<file path="src/rtl/ne16_loop_sequencer_pkg.sv">
// Shared types and constants for the NE16 nested-loop index/offset sequencer.
// Streams and per-loop vectors are packed with element 0 at the LSBs.
package ne16_loop_sequencer_pkg;

  localparam int unsigned NE16_LOOPSEQ_NB_LOOPS   = 4;
  localparam int unsigned NE16_LOOPSEQ_CNT_WIDTH  = 16;
  localparam int unsigned NE16_LOOPSEQ_NB_OFFS    = 4;
  localparam int unsigned NE16_LOOPSEQ_OFFS_WIDTH = 32;

  // Offset stream slots: weights, input features, output features, scale
  localparam int unsigned NE16_LOOPSEQ_OFFS_W = 0;
  localparam int unsigned NE16_LOOPSEQ_OFFS_X = 1;
  localparam int unsigned NE16_LOOPSEQ_OFFS_Y = 2;
  localparam int unsigned NE16_LOOPSEQ_OFFS_S = 3;

  typedef enum logic [1:0] {
    LOOPSEQ_IDLE  = 2'd0,
    LOOPSEQ_VALID = 2'd1,
    LOOPSEQ_DONE  = 2'd2
  } loopseq_state_e;

  typedef struct packed {
    logic enable;
    logic ready;
    logic clear;
  } ctrl_loopseq_t;

  typedef struct packed {
    logic                                                                valid;
    logic                                                                done;
    logic [NE16_LOOPSEQ_NB_LOOPS-1:0][NE16_LOOPSEQ_CNT_WIDTH-1:0]        idx;
    logic [NE16_LOOPSEQ_NB_LOOPS-1:0]                                    idx_update;
    logic [NE16_LOOPSEQ_NB_OFFS-1:0][NE16_LOOPSEQ_OFFS_WIDTH-1:0]        offs;
  } flags_loopseq_t;

endpackage

</file>
<file path="src/rtl/ne16_loop_sequencer_counter.sv">
// One nested-loop index register; reports when it sits on its final iteration.
// A zero range behaves like a single-iteration loop.
module ne16_loopseq_counter #(
  parameter int unsigned CNT_WIDTH = 16
) (
  input  logic                 clk_i,
  input  logic                 rst_ni,
  input  logic                 clear_i,
  input  logic                 wrap_i,
  input  logic                 inc_i,
  input  logic [CNT_WIDTH-1:0] range_i,
  output logic [CNT_WIDTH-1:0] idx_o,
  output logic                 last_o
);

  localparam logic [CNT_WIDTH-1:0] CntOne = {{(CNT_WIDTH-1){1'b0}}, 1'b1};

  logic [CNT_WIDTH-1:0] idx_q;
  logic [CNT_WIDTH-1:0] rangeEff;

  always_comb begin
    rangeEff = (range_i == '0) ? CntOne : range_i;
    last_o   = (idx_q >= (rangeEff - CntOne));
  end

  always_ff @(posedge clk_i or negedge rst_ni) begin
    if (!rst_ni) begin
      idx_q <= '0;
    end else if (clear_i || wrap_i) begin
      idx_q <= '0;
    end else if (inc_i) begin
      idx_q <= idx_q + CntOne;
    end
  end

  assign idx_o = idx_q;

endmodule

</file>
<file path="src/rtl/ne16_loop_sequencer.sv">
// Direct-configured 4-level loop sequencer: steps nested indices on each
// accepted enable/ready request and accumulates per-stream offset jumps.
module ne16_loop_sequencer
  import ne16_loop_sequencer_pkg::*;
#(
  parameter int unsigned NB_LOOPS   = 4,
  parameter int unsigned CNT_WIDTH  = 16,
  parameter int unsigned NB_OFFS    = 4,
  parameter int unsigned OFFS_WIDTH = 32
) (
  input  logic                                   clk_i,
  input  logic                                   rst_ni,
  input  logic                                   clear_i,
  input  logic                                   enable_i,
  input  logic                                   ready_i,
  input  logic [NB_LOOPS*CNT_WIDTH-1:0]          range_i,
  input  logic [NB_LOOPS*NB_OFFS*OFFS_WIDTH-1:0] jump_i,
  output logic                                   valid_o,
  output logic                                   done_o,
  output logic [NB_LOOPS*CNT_WIDTH-1:0]          idx_o,
  output logic [NB_LOOPS-1:0]                    idx_update_o,
  output logic [NB_OFFS*OFFS_WIDTH-1:0]          offs_o
);

  localparam int unsigned JumpRowW = NB_OFFS * OFFS_WIDTH;

  ctrl_loopseq_t                 ctrl;
  loopseq_state_e                state_q;
  logic                          valid_q;
  logic                          done_q;
  logic [NB_LOOPS-1:0]           idxUpdate_q;
  logic [NB_LOOPS-1:0]           idxUpdate_d;
  logic [NB_OFFS*OFFS_WIDTH-1:0] offs_q;
  logic [NB_OFFS*OFFS_WIDTH-1:0] offs_d;

  logic [NB_LOOPS-1:0]           lastVec;
  logic [NB_LOOPS-1:0]           lowerAllLast;
  logic [NB_LOOPS-1:0]           wrapVec;
  logic [NB_LOOPS-1:0]           incVec;
  logic                          terminal;
  logic                          accept;
  logic [JumpRowW-1:0]           jumpSel;

  assign ctrl = '{enable: enable_i, ready: ready_i, clear: clear_i};

  assign accept = (state_q == LOOPSEQ_IDLE) & ctrl.enable & ctrl.ready &
                  ~done_q & ~ctrl.clear;

  // Carry chain: a loop moves only when every inner loop is on its last point
  always_comb begin
    lowerAllLast    = '0;
    lowerAllLast[0] = 1'b1;
    for (int l = 1; l < NB_LOOPS; l++) begin
      lowerAllLast[l] = lowerAllLast[l-1] & lastVec[l-1];
    end
    wrapVec     = lastVec & lowerAllLast;
    incVec      = ~lastVec & lowerAllLast;
    terminal    = &lastVec;
    idxUpdate_d = wrapVec | incVec;
  end

  always_comb begin
    jumpSel = '0;
    for (int l = 0; l < NB_LOOPS; l++) begin
      if (incVec[l]) begin
        jumpSel = jump_i[l*JumpRowW +: JumpRowW];
      end
    end
  end

  always_comb begin
    offs_d = '0;
    for (int o = 0; o < NB_OFFS; o++) begin
      offs_d[o*OFFS_WIDTH +: OFFS_WIDTH] = terminal ? '0 :
          offs_q[o*OFFS_WIDTH +: OFFS_WIDTH] + jumpSel[o*OFFS_WIDTH +: OFFS_WIDTH];
    end
  end

  for (genvar l = 0; l < NB_LOOPS; l++) begin : gen_loop
    ne16_loopseq_counter #(
      .CNT_WIDTH (CNT_WIDTH)
    ) u_counter (
      .clk_i   (clk_i),
      .rst_ni  (rst_ni),
      .clear_i (clear_i),
      .wrap_i  (accept & wrapVec[l]),
      .inc_i   (accept & incVec[l]),
      .range_i (range_i[l*CNT_WIDTH +: CNT_WIDTH]),
      .idx_o   (idx_o[l*CNT_WIDTH +: CNT_WIDTH]),
      .last_o  (lastVec[l])
    );
  end

  // VALID always lasts one cycle, so a held enable cannot double-step
  always_ff @(posedge clk_i or negedge rst_ni) begin
    if (!rst_ni) begin
      state_q     <= LOOPSEQ_IDLE;
      valid_q     <= 1'b0;
      done_q      <= 1'b0;
      idxUpdate_q <= '0;
      offs_q      <= '0;
    end else if (ctrl.clear) begin
      state_q     <= LOOPSEQ_IDLE;
      valid_q     <= 1'b0;
      done_q      <= 1'b0;
      idxUpdate_q <= '0;
      offs_q      <= '0;
    end else begin
      case (state_q)
        LOOPSEQ_IDLE: begin
          if (accept) begin
            state_q     <= LOOPSEQ_VALID;
            valid_q     <= 1'b1;
            done_q      <= terminal;
            idxUpdate_q <= idxUpdate_d;
            offs_q      <= offs_d;
          end
        end
        LOOPSEQ_VALID: begin
          valid_q <= 1'b0;
          state_q <= done_q ? LOOPSEQ_DONE : LOOPSEQ_IDLE;
        end
        LOOPSEQ_DONE: begin
          valid_q <= 1'b0;
        end
        default: begin
          state_q <= LOOPSEQ_IDLE;
          valid_q <= 1'b0;
        end
      endcase
    end
  end

  assign valid_o      = valid_q;
  assign done_o       = done_q;
  assign idx_update_o = idxUpdate_q;
  assign offs_o       = offs_q;

endmodule

</file>
<file path="config.mk">
export PLATFORM = asap7
export DESIGN_NAME = ne16_loop_sequencer
export DESIGN_NICKNAME = d
export VERILOG_FILES = /design/src/rtl/ne16_loop_sequencer_pkg.sv /design/src/rtl/ne16_loop_sequencer_counter.sv /design/src/rtl/ne16_loop_sequencer.sv
export SDC_FILE = /design/constraint.sdc
export NUM_CORES = 1
export LEC_CHECK = 0
export ABC_AREA = 1
export BUFFER_PORTS_ARGS = -buffer_cell BUFx2_ASAP7_75t_R
export CAP_MARGIN = 20
export CELL_PAD_IN_SITES_DETAIL_PLACEMENT = 1
export CELL_PAD_IN_SITES_GLOBAL_PLACEMENT = 1
export CORE_MARGIN = 1
export CORE_UTILIZATION = 44
export CORNER = TC
export DETAILED_ROUTE_END_ITERATION = 8
export PLACE_DENSITY_LB_ADDON = 0.1
export SLEW_MARGIN = 5
export SYNTH_ARGS = -nofsm -noshare
export SYNTH_HDL_FRONTEND = slang
export SYNTH_SLANG_ARGS = --single-unit
</file>
<file path="constraint.sdc">
# times in ps, capacitances in fF
create_clock -name clk_i -period 852 [get_ports clk_i]
set_input_delay 170.4 -clock clk_i [delete_from_list [all_inputs] [get_ports clk_i]]
set_output_delay 170.4 -clock clk_i [all_outputs]
set_load 5 [all_outputs]
</file>
### After elaboration in Yosys (flattened, before gate mapping)

Index checks and enable logic that the tools add are counted.

* register bits after elaboration: 200
* output and inout port bits: 198
* input port bits: 581

* order comparisons: 4
* multiplexer cells: 36
* add/subtract/negate cells: 12
* reductions and logical operators: 18
* eq/ne operators: 4
* bitwise operators: 20

Operator list (number)
* $mux W128: 7
* $mux W16: 12
* $add A32 B32 Y32: 4
* $mux W32: 4
* $add A16 B1 Y16 const B: 4
* $ge A16 B16 Y1: 4
* $logic_not A16 Y1: 4
* $sub A16 B1 Y16 const B: 4
* $and A1 B1 Y1: 14
* $mux W4: 3
* $reduce_bool A2 Y1: 6
* $and A4 B4 Y4: 2
* $mux W1: 6
* $mux W2: 3
* $pmux W2 S3: 1
* $logic_or A1 B1 Y1: 4
* $not A4 Y4: 1
* $or A4 B4 Y4: 1
* $reduce_and A2 Y1: 2
* $reduce_and A4 Y1: 1
* $ne A3 B3 Y1 const B: 1
* $eq A2 B1 Y1 const B: 1
* $eq A2 B2 Y1 const B: 1
* $logic_not A2 Y1: 1
* 2 further kinds: 3

### Depth between registers and ports, before layout

* depth after elaboration: 16
* mapped depth: 33

### Cells and area by module

A second synthesis with hierarchy kept.

* cell total of the unflattened synthesis: 4932
* area total of the unflattened synthesis: 517.517 um^2

Modules (own cells, without submodules)
* ne16_loop_sequencer: area an instance 405.309 um^2, cells each 3964, instances 1
* ne16_loopseq_counter: area an instance 28.052 um^2, cells each 242, instances 4

### Worst setup path after synthesis

No wires, ideal clock.

* path type: input-to-reg
* from: input range_i[20]
* to: register offs_q[52] (netlist: offs_o[52])
* arrival: 797.0 ps
* buffers on the path: 5
* stages on the path: 32
* setup time: 23.8 ps
* path slack: 31.2 ps
* path through: BUFx3 -> NOR2x1 -> NAND2x1 -> NOR2x2 -> AOI21x1 -> BUFx4f -> NAND2x2 -> INVx3 -> NAND2x2 -> AOI21x1 -> INVx1 -> NAND2x1 -> AOI21x1 -> NAND2x1 -> NAND2x1 -> NAND2x1 -> NAND2x2 -> NOR2x1 -> BUFx6f -> BUFx12f -> BUFx12f -> NAND3x1 -> INVx1 -> OAI21x1 -> NAND2x1 -> NOR2x1 -> NAND2x1 -> NOR3x1 -> NOR2x1 -> OAI21x1 -> AND2x2 -> OAI21x1

* longest elaborated chain between the ends: 14
* elaborated cells between the ends (all ways): 17

Ends and longest elaborated chain
* start: declaration: line ne16_loop_sequencer.sv:16 `input logic [NB_LOOPS*CNT_WIDTH-1:0] range_i,`
* $logic_not A16 Y1: line ne16_loop_sequencer_counter.sv:22 `rangeEff = (range_i == '0) ? CntOne : range_i;`
* $mux W16 *: line ne16_loop_sequencer_counter.sv:22
* $sub A16 B1 Y16 *: line ne16_loop_sequencer_counter.sv:23 `last_o = (idx_q >= (rangeEff - CntOne));`
* $ge A16 B16 Y1 *: line ne16_loop_sequencer_counter.sv:23
* $not A4 Y4: line ne16_loop_sequencer.sv:57 `incVec = ~lastVec & lowerAllLast;`
* $and A4 B4 Y4: line ne16_loop_sequencer.sv:57
* $mux W128 (3 in a row): line ne16_loop_sequencer.sv:65 `if (incVec[l]) begin`
* $add A32 B32 Y32: line ne16_loop_sequencer.sv:75 `offs_q[o*OFFS_WIDTH +: OFFS_WIDTH] + jumpSel[o*OFFS_WIDTH +: OFFS_WIDTH];`
* $mux W32 *: line ne16_loop_sequencer.sv:74 `offs_d[o*OFFS_WIDTH +: OFFS_WIDTH] = terminal ? '0 :`
* $mux W128 *: line ne16_loop_sequencer.sv:111 `if (accept) begin`
* $mux W128 *: line ne16_loop_sequencer.sv:109 `case (state_q)`
* $mux W128 *: line ne16_loop_sequencer.sv:102 `end else if (ctrl.clear) begin`
* end signal: assignment: line ne16_loop_sequencer.sv:116 `offs_q <= offs_d;`
* end: declaration: line ne16_loop_sequencer.sv:33 `logic [NB_OFFS*OFFS_WIDTH-1:0] offs_q;`

Every way passes the cells marked *; elsewhere a longest branch is shown, timed or not. The select of a mux whose other input is x is not followed.
A chain may end at the register's enable or synchronous reset.

### Worst setup path in the final report

* from: input range_i[2]
* to: register offs_q[122] (netlist: offs_o[122])

* longest elaborated chain between the ends: 15
* elaborated cells between the ends (all ways): 18

Ends and longest elaborated chain (line)
* $logic_not A16 Y1: ne16_loop_sequencer_counter.sv:22
* $mux W16 *: ne16_loop_sequencer_counter.sv:22
* $sub A16 B1 Y16 *: ne16_loop_sequencer_counter.sv:23
* $ge A16 B16 Y1 *: ne16_loop_sequencer_counter.sv:23
* $not A4 Y4: ne16_loop_sequencer.sv:57
* $and A4 B4 Y4: ne16_loop_sequencer.sv:57
* $mux W128 (4 in a row): ne16_loop_sequencer.sv:65
* $add A32 B32 Y32: ne16_loop_sequencer.sv:75
* $mux W32 *: ne16_loop_sequencer.sv:74
* $mux W128 *: ne16_loop_sequencer.sv:111
* $mux W128 *: ne16_loop_sequencer.sv:109
* $mux W128 *: ne16_loop_sequencer.sv:102

Marks and branches as above.

==> impl_metrics.env <==
export IMPL_gp_congestion=0.654
export IMPL_synthCells=4711
export IMPL_die_w_um=35.9
export IMPL_cts_root_buffer="BUFx8_ASAP7_75t_R"
export IMPL_synth_top_area_cell="DFFASRHQNx1_ASAP7_75t_R"
export IMPL_yosysMostFrequentCell="INVx1_ASAP7_75t_R"
export IMPL_dominantRegCellSynth="DFFASRHQNx1_ASAP7_75t_R"
export IMPL_postLayoutCellArea_um2=641
export IMPL_crit_required_ps=913
export IMPL_post_cts_resized_instances=0
export IMPL_detail_route_vias_per_cell=7.21
export IMPL_synthTopCellsByCount="INVx1_ASAP7_75t_R (900), NAND2x1_ASAP7_75t_R (815), OAI21x1_ASAP7_75t_R (641)"
export IMPL_power_leakage_uw=0.558
export IMPL_design_final_nets=6812
export IMPL_crit_top_cell="NOR2x1_ASAP7_75t_R"
export IMPL_post_cts_hold_buffer_count=0
export IMPL_fp_dieArea_um2=1290
export IMPL_numPortBuffers=778
export IMPL_worstPathMaxFanout=15
export IMPL_timing_final_max_slew_violations=0
export IMPL_max_slew_worst_pin_slew_ps=245
export IMPL_worst_r2r_path_depth=24
export IMPL_startpoint_of_the_worst_register_to_register_path="gen_loop[0].u_counter.idx_o[10]"
export IMPL_postCtsSetupBuffers=0
export IMPL_maximum_number_of_pins_on_one_net_before_global_route_repair=103
export IMPL_crit_path_start_kind="primary input"
export IMPL_worstHoldEndpoint="idx_update_o[2]"
export IMPL_final_cells=6557
export IMPL_grt_residual_overflow=0
export IMPL_hold_path_startpoint="idx_update_o[2]"
export IMPL_place_hpwl_um=16300
export IMPL_worst_path_dominant_cell_family="simple AND/OR/NAND/NOR gates"
export IMPL_place_detailed_instances=6525
export IMPL_vdd_drop_max_mv=1.63
export IMPL_drc_errors_left=0
export IMPL_effective_utilization_at_floorplan=0.443
export IMPL_maxClockFrequency_ghz=1.25
export IMPL_regToRegSetupSlack_ps=183
export IMPL_status="completed"
export IMPL_vias=47300
export IMPL_critical_path_endpoint_type="flip-flop"
export IMPL_setup_viol=0
export IMPL_grt_setup_unrepaired="false"
export IMPL_number_of_global_route_vias_before_repair=44800
export IMPL_async_reset_ff_frac=1.00
export IMPL_postRouteWirelength_um=18500
export IMPL_wl_per_cell_um=2.82
export IMPL_antenna_cells_inserted=0
export IMPL_htree_num_levels=4
export IMPL_synth_adder_area_share=0.00181
export IMPL_yosysUniqueCellTypes=40
export IMPL_cap_violations=0
export IMPL_synth_seq_area_share=0.150
export IMPL_critical_path_slowest_cell="BUFx6f_ASAP7_75t_R"
export IMPL_layout_min_cycle_time_ps=803
export IMPL_antenna_violating_nets_post_route=0
export IMPL_postPlaceCellArea_um2=632
export IMPL_finalHoldViolCount=0
export IMPL_post_synth_xor_area_fraction=0.0405
export IMPL_drt_first_pass_iters=4
export IMPL_chipHeight_um=35.9
export IMPL_synth_avg_cell_area_um2=0.108
export IMPL_hold_class="reg2reg"
export IMPL_worst_setup_hold_path_clk_slew_ps=23
export IMPL_cts_buffers_inserted=17
export IMPL_rows=125
export IMPL_portion_of_synthesized_cell_area_occupied_by_the_leading_cell_type=0.150
export IMPL_synth_compound_gate_area_share=0.277
export IMPL_power_density_cell_area_nw_per_um2=1730
export IMPL_synth_simple_gate_area_frac=0.425
export IMPL_synth_seq_cells=200
export IMPL_synth_area_leaders="DFFASRHQNx1_ASAP7_75t_R (15%), OAI21x1_ASAP7_75t_R (15%), NAND2x1_ASAP7_75t_R (14%), NOR2x1_ASAP7_75t_R (9.5%), AOI21x1_ASAP7_75t_R (8.5%)"
export IMPL_max_slew_margin=0.234
export IMPL_whs_ps=59.3
export IMPL_clock_sinks=200
export IMPL_post_route_cells_drive_above_1_share=0.293
export IMPL_post_layout_power_uw=1110
export IMPL_floorplan_io_pins=779
export IMPL_core_area_um2=1140
export IMPL_skew_ps=11.5
export IMPL_gr_usage_all_layers=0.169
export IMPL_fin_crit_sh=0.942
export IMPL_syn_cell_area_um2=507
export IMPL_grt_first_pass_wirelength_um=26800
export IMPL_timing_setup_critical_path_class="in2reg"
export IMPL_total_of_fill_cells_in_the_finished_design=9579
export IMPL_area_growth_pct=26.4
export IMPL_arrival_ps=864
export IMPL_drtIter0Drc=635
export IMPL_tritoncts="built"
export IMPL_synthesis_yosys_warnings=1
export IMPL_worst_hold_path_num_cells=1
export IMPL_timing_critical_path_slowest_cell_delay_ps=37
export IMPL_postLayoutCoreUtil=0.560
export IMPL_path_buf_inv=6
export IMPL_synth_comb_area_leader="simple AND/OR/NAND/NOR gates"
export IMPL_reg2reg_to="offs_o[46]"
export IMPL_insertion_delay_ps=92
export IMPL_ctsLongestPathBuffers=2
[routing by layer]
metal | wire length, um | track usage | vias to the layer above | part of all wire
M5 | 858 | 0.0488 | 6 | 0.046
M6 | 1 | 0 | 0 | 0.000054
M7 | 0 | 0 | - | 0
M4 | 2380 | 0.0666 | 538 | 0.13
M1 | - | - | 17800 | -
M3 | 8780 | 0.342 | 2829 | 0.47
M2 | 6500 | 0.368 | 26000 | 0.35
[flip-flops by register name, indices dropped and copies added (netlist names)]
| register | count |
|---|---|
| offs_o | 128 |
| gen_loop.u_counter.idx_o | 64 |
| idx_update_o | 4 |
| state_q | 2 |
| done_o | 1 |
| valid_o | 1 |
[layout make-up]
class	instances	area, um2	share of cell area
inverter	905	39.7	0.0620
tap	313	9.13	0.0142
tie	200	8.75	0.0137
multi-input combinational	3451	377	0.589
timing repair buffer	1456	122	0.190
clock buffer	18	5.51	0.00860
sequential	200	75.8	0.118
clock inverter	14	3.22	0.00503
[worst max path at each step]
| stage | to | depth (start not counted) | slack, ps | from |
|---|---|---|---|---|
| 6_report | offs_o[122] | 30 | 49 | range_i[2] |
| 5_1_grt | offs_o[122] | 30 | 36 | range_i[2] |
| 4_1_cts | offs_o[95] | 32 | 75 | range_i[2] |
| 3_5_place_dp | offs_o[95] | 32 | -19 | range_i[2] |
| 3_3_place_gp | offs_o[95] | 32 | -8 | range_i[2] |
| 2_1_floorplan | offs_o[52] | 32 | 31 | range_i[20] |
[power by group]
part           total [uW]  internal, uW  switching [uW]
registers             207           188            18.5
logic                 601           236             365
clock network         303           153             150
total                1110           577             533
[through the flow]
| stage | TNS [ps] | setup WS [ps] |
|---|---|---|
| 5_1_grt | 0 | 36.3 |
| 6_report | 0 | 49.4 |
| 2_1_floorplan | 0 | 31.2 |
| 4_1_cts | 0 | 75.4 |
| 3_3_place_gp | -43.0 | -7.57 |
| 3_5_place_dp | -454 | -19.4 |
[logic make-up (layout without fill, tap and decap cells)]
kind of cell	after synthesis	count (layout)
flip-flops	200	200
AND/OR/NAND/NOR	2099	2099
AO/OA/AOI/OAI	1217	1217
buffers and inverters	1059	2393
XOR/XNOR	128	128
adder cells (fa/ha/maj)	7	7
other	1	200
[placed cells by master (no fill, tap or decap), types with 11 or more instances in the layout]
cell,n
INVx1_ASAP7_75t_R,898
NAND2x1_ASAP7_75t_R,815
BUFx2_ASAP7_75t_R,777
OAI21x1_ASAP7_75t_R,641
BUFx3_ASAP7_75t_R,594
NOR2x1_ASAP7_75t_R,550
AOI21x1_ASAP7_75t_R,371
NAND3x1_ASAP7_75t_R,248
DFFASRHQNx1_ASAP7_75t_R,200
TIEHIx1_ASAP7_75t_R,200
AND3x1_ASAP7_75t_R,145
NOR3x1_ASAP7_75t_R,142
AND2x2_ASAP7_75t_R,127
XOR2x2_ASAP7_75t_R,127
AO21x1_ASAP7_75t_R,93
BUFx6f_ASAP7_75t_R,80
OA21x2_ASAP7_75t_R,31
OAI22x1_ASAP7_75t_R,30
AO32x1_ASAP7_75t_R,29
OR3x1_ASAP7_75t_R,18
OR2x2_ASAP7_75t_R,16
BUFx16f_ASAP7_75t_R,16
NAND2x2_ASAP7_75t_R,11
NAND3x2_ASAP7_75t_R,11
(Power assumes the default switching activity.)
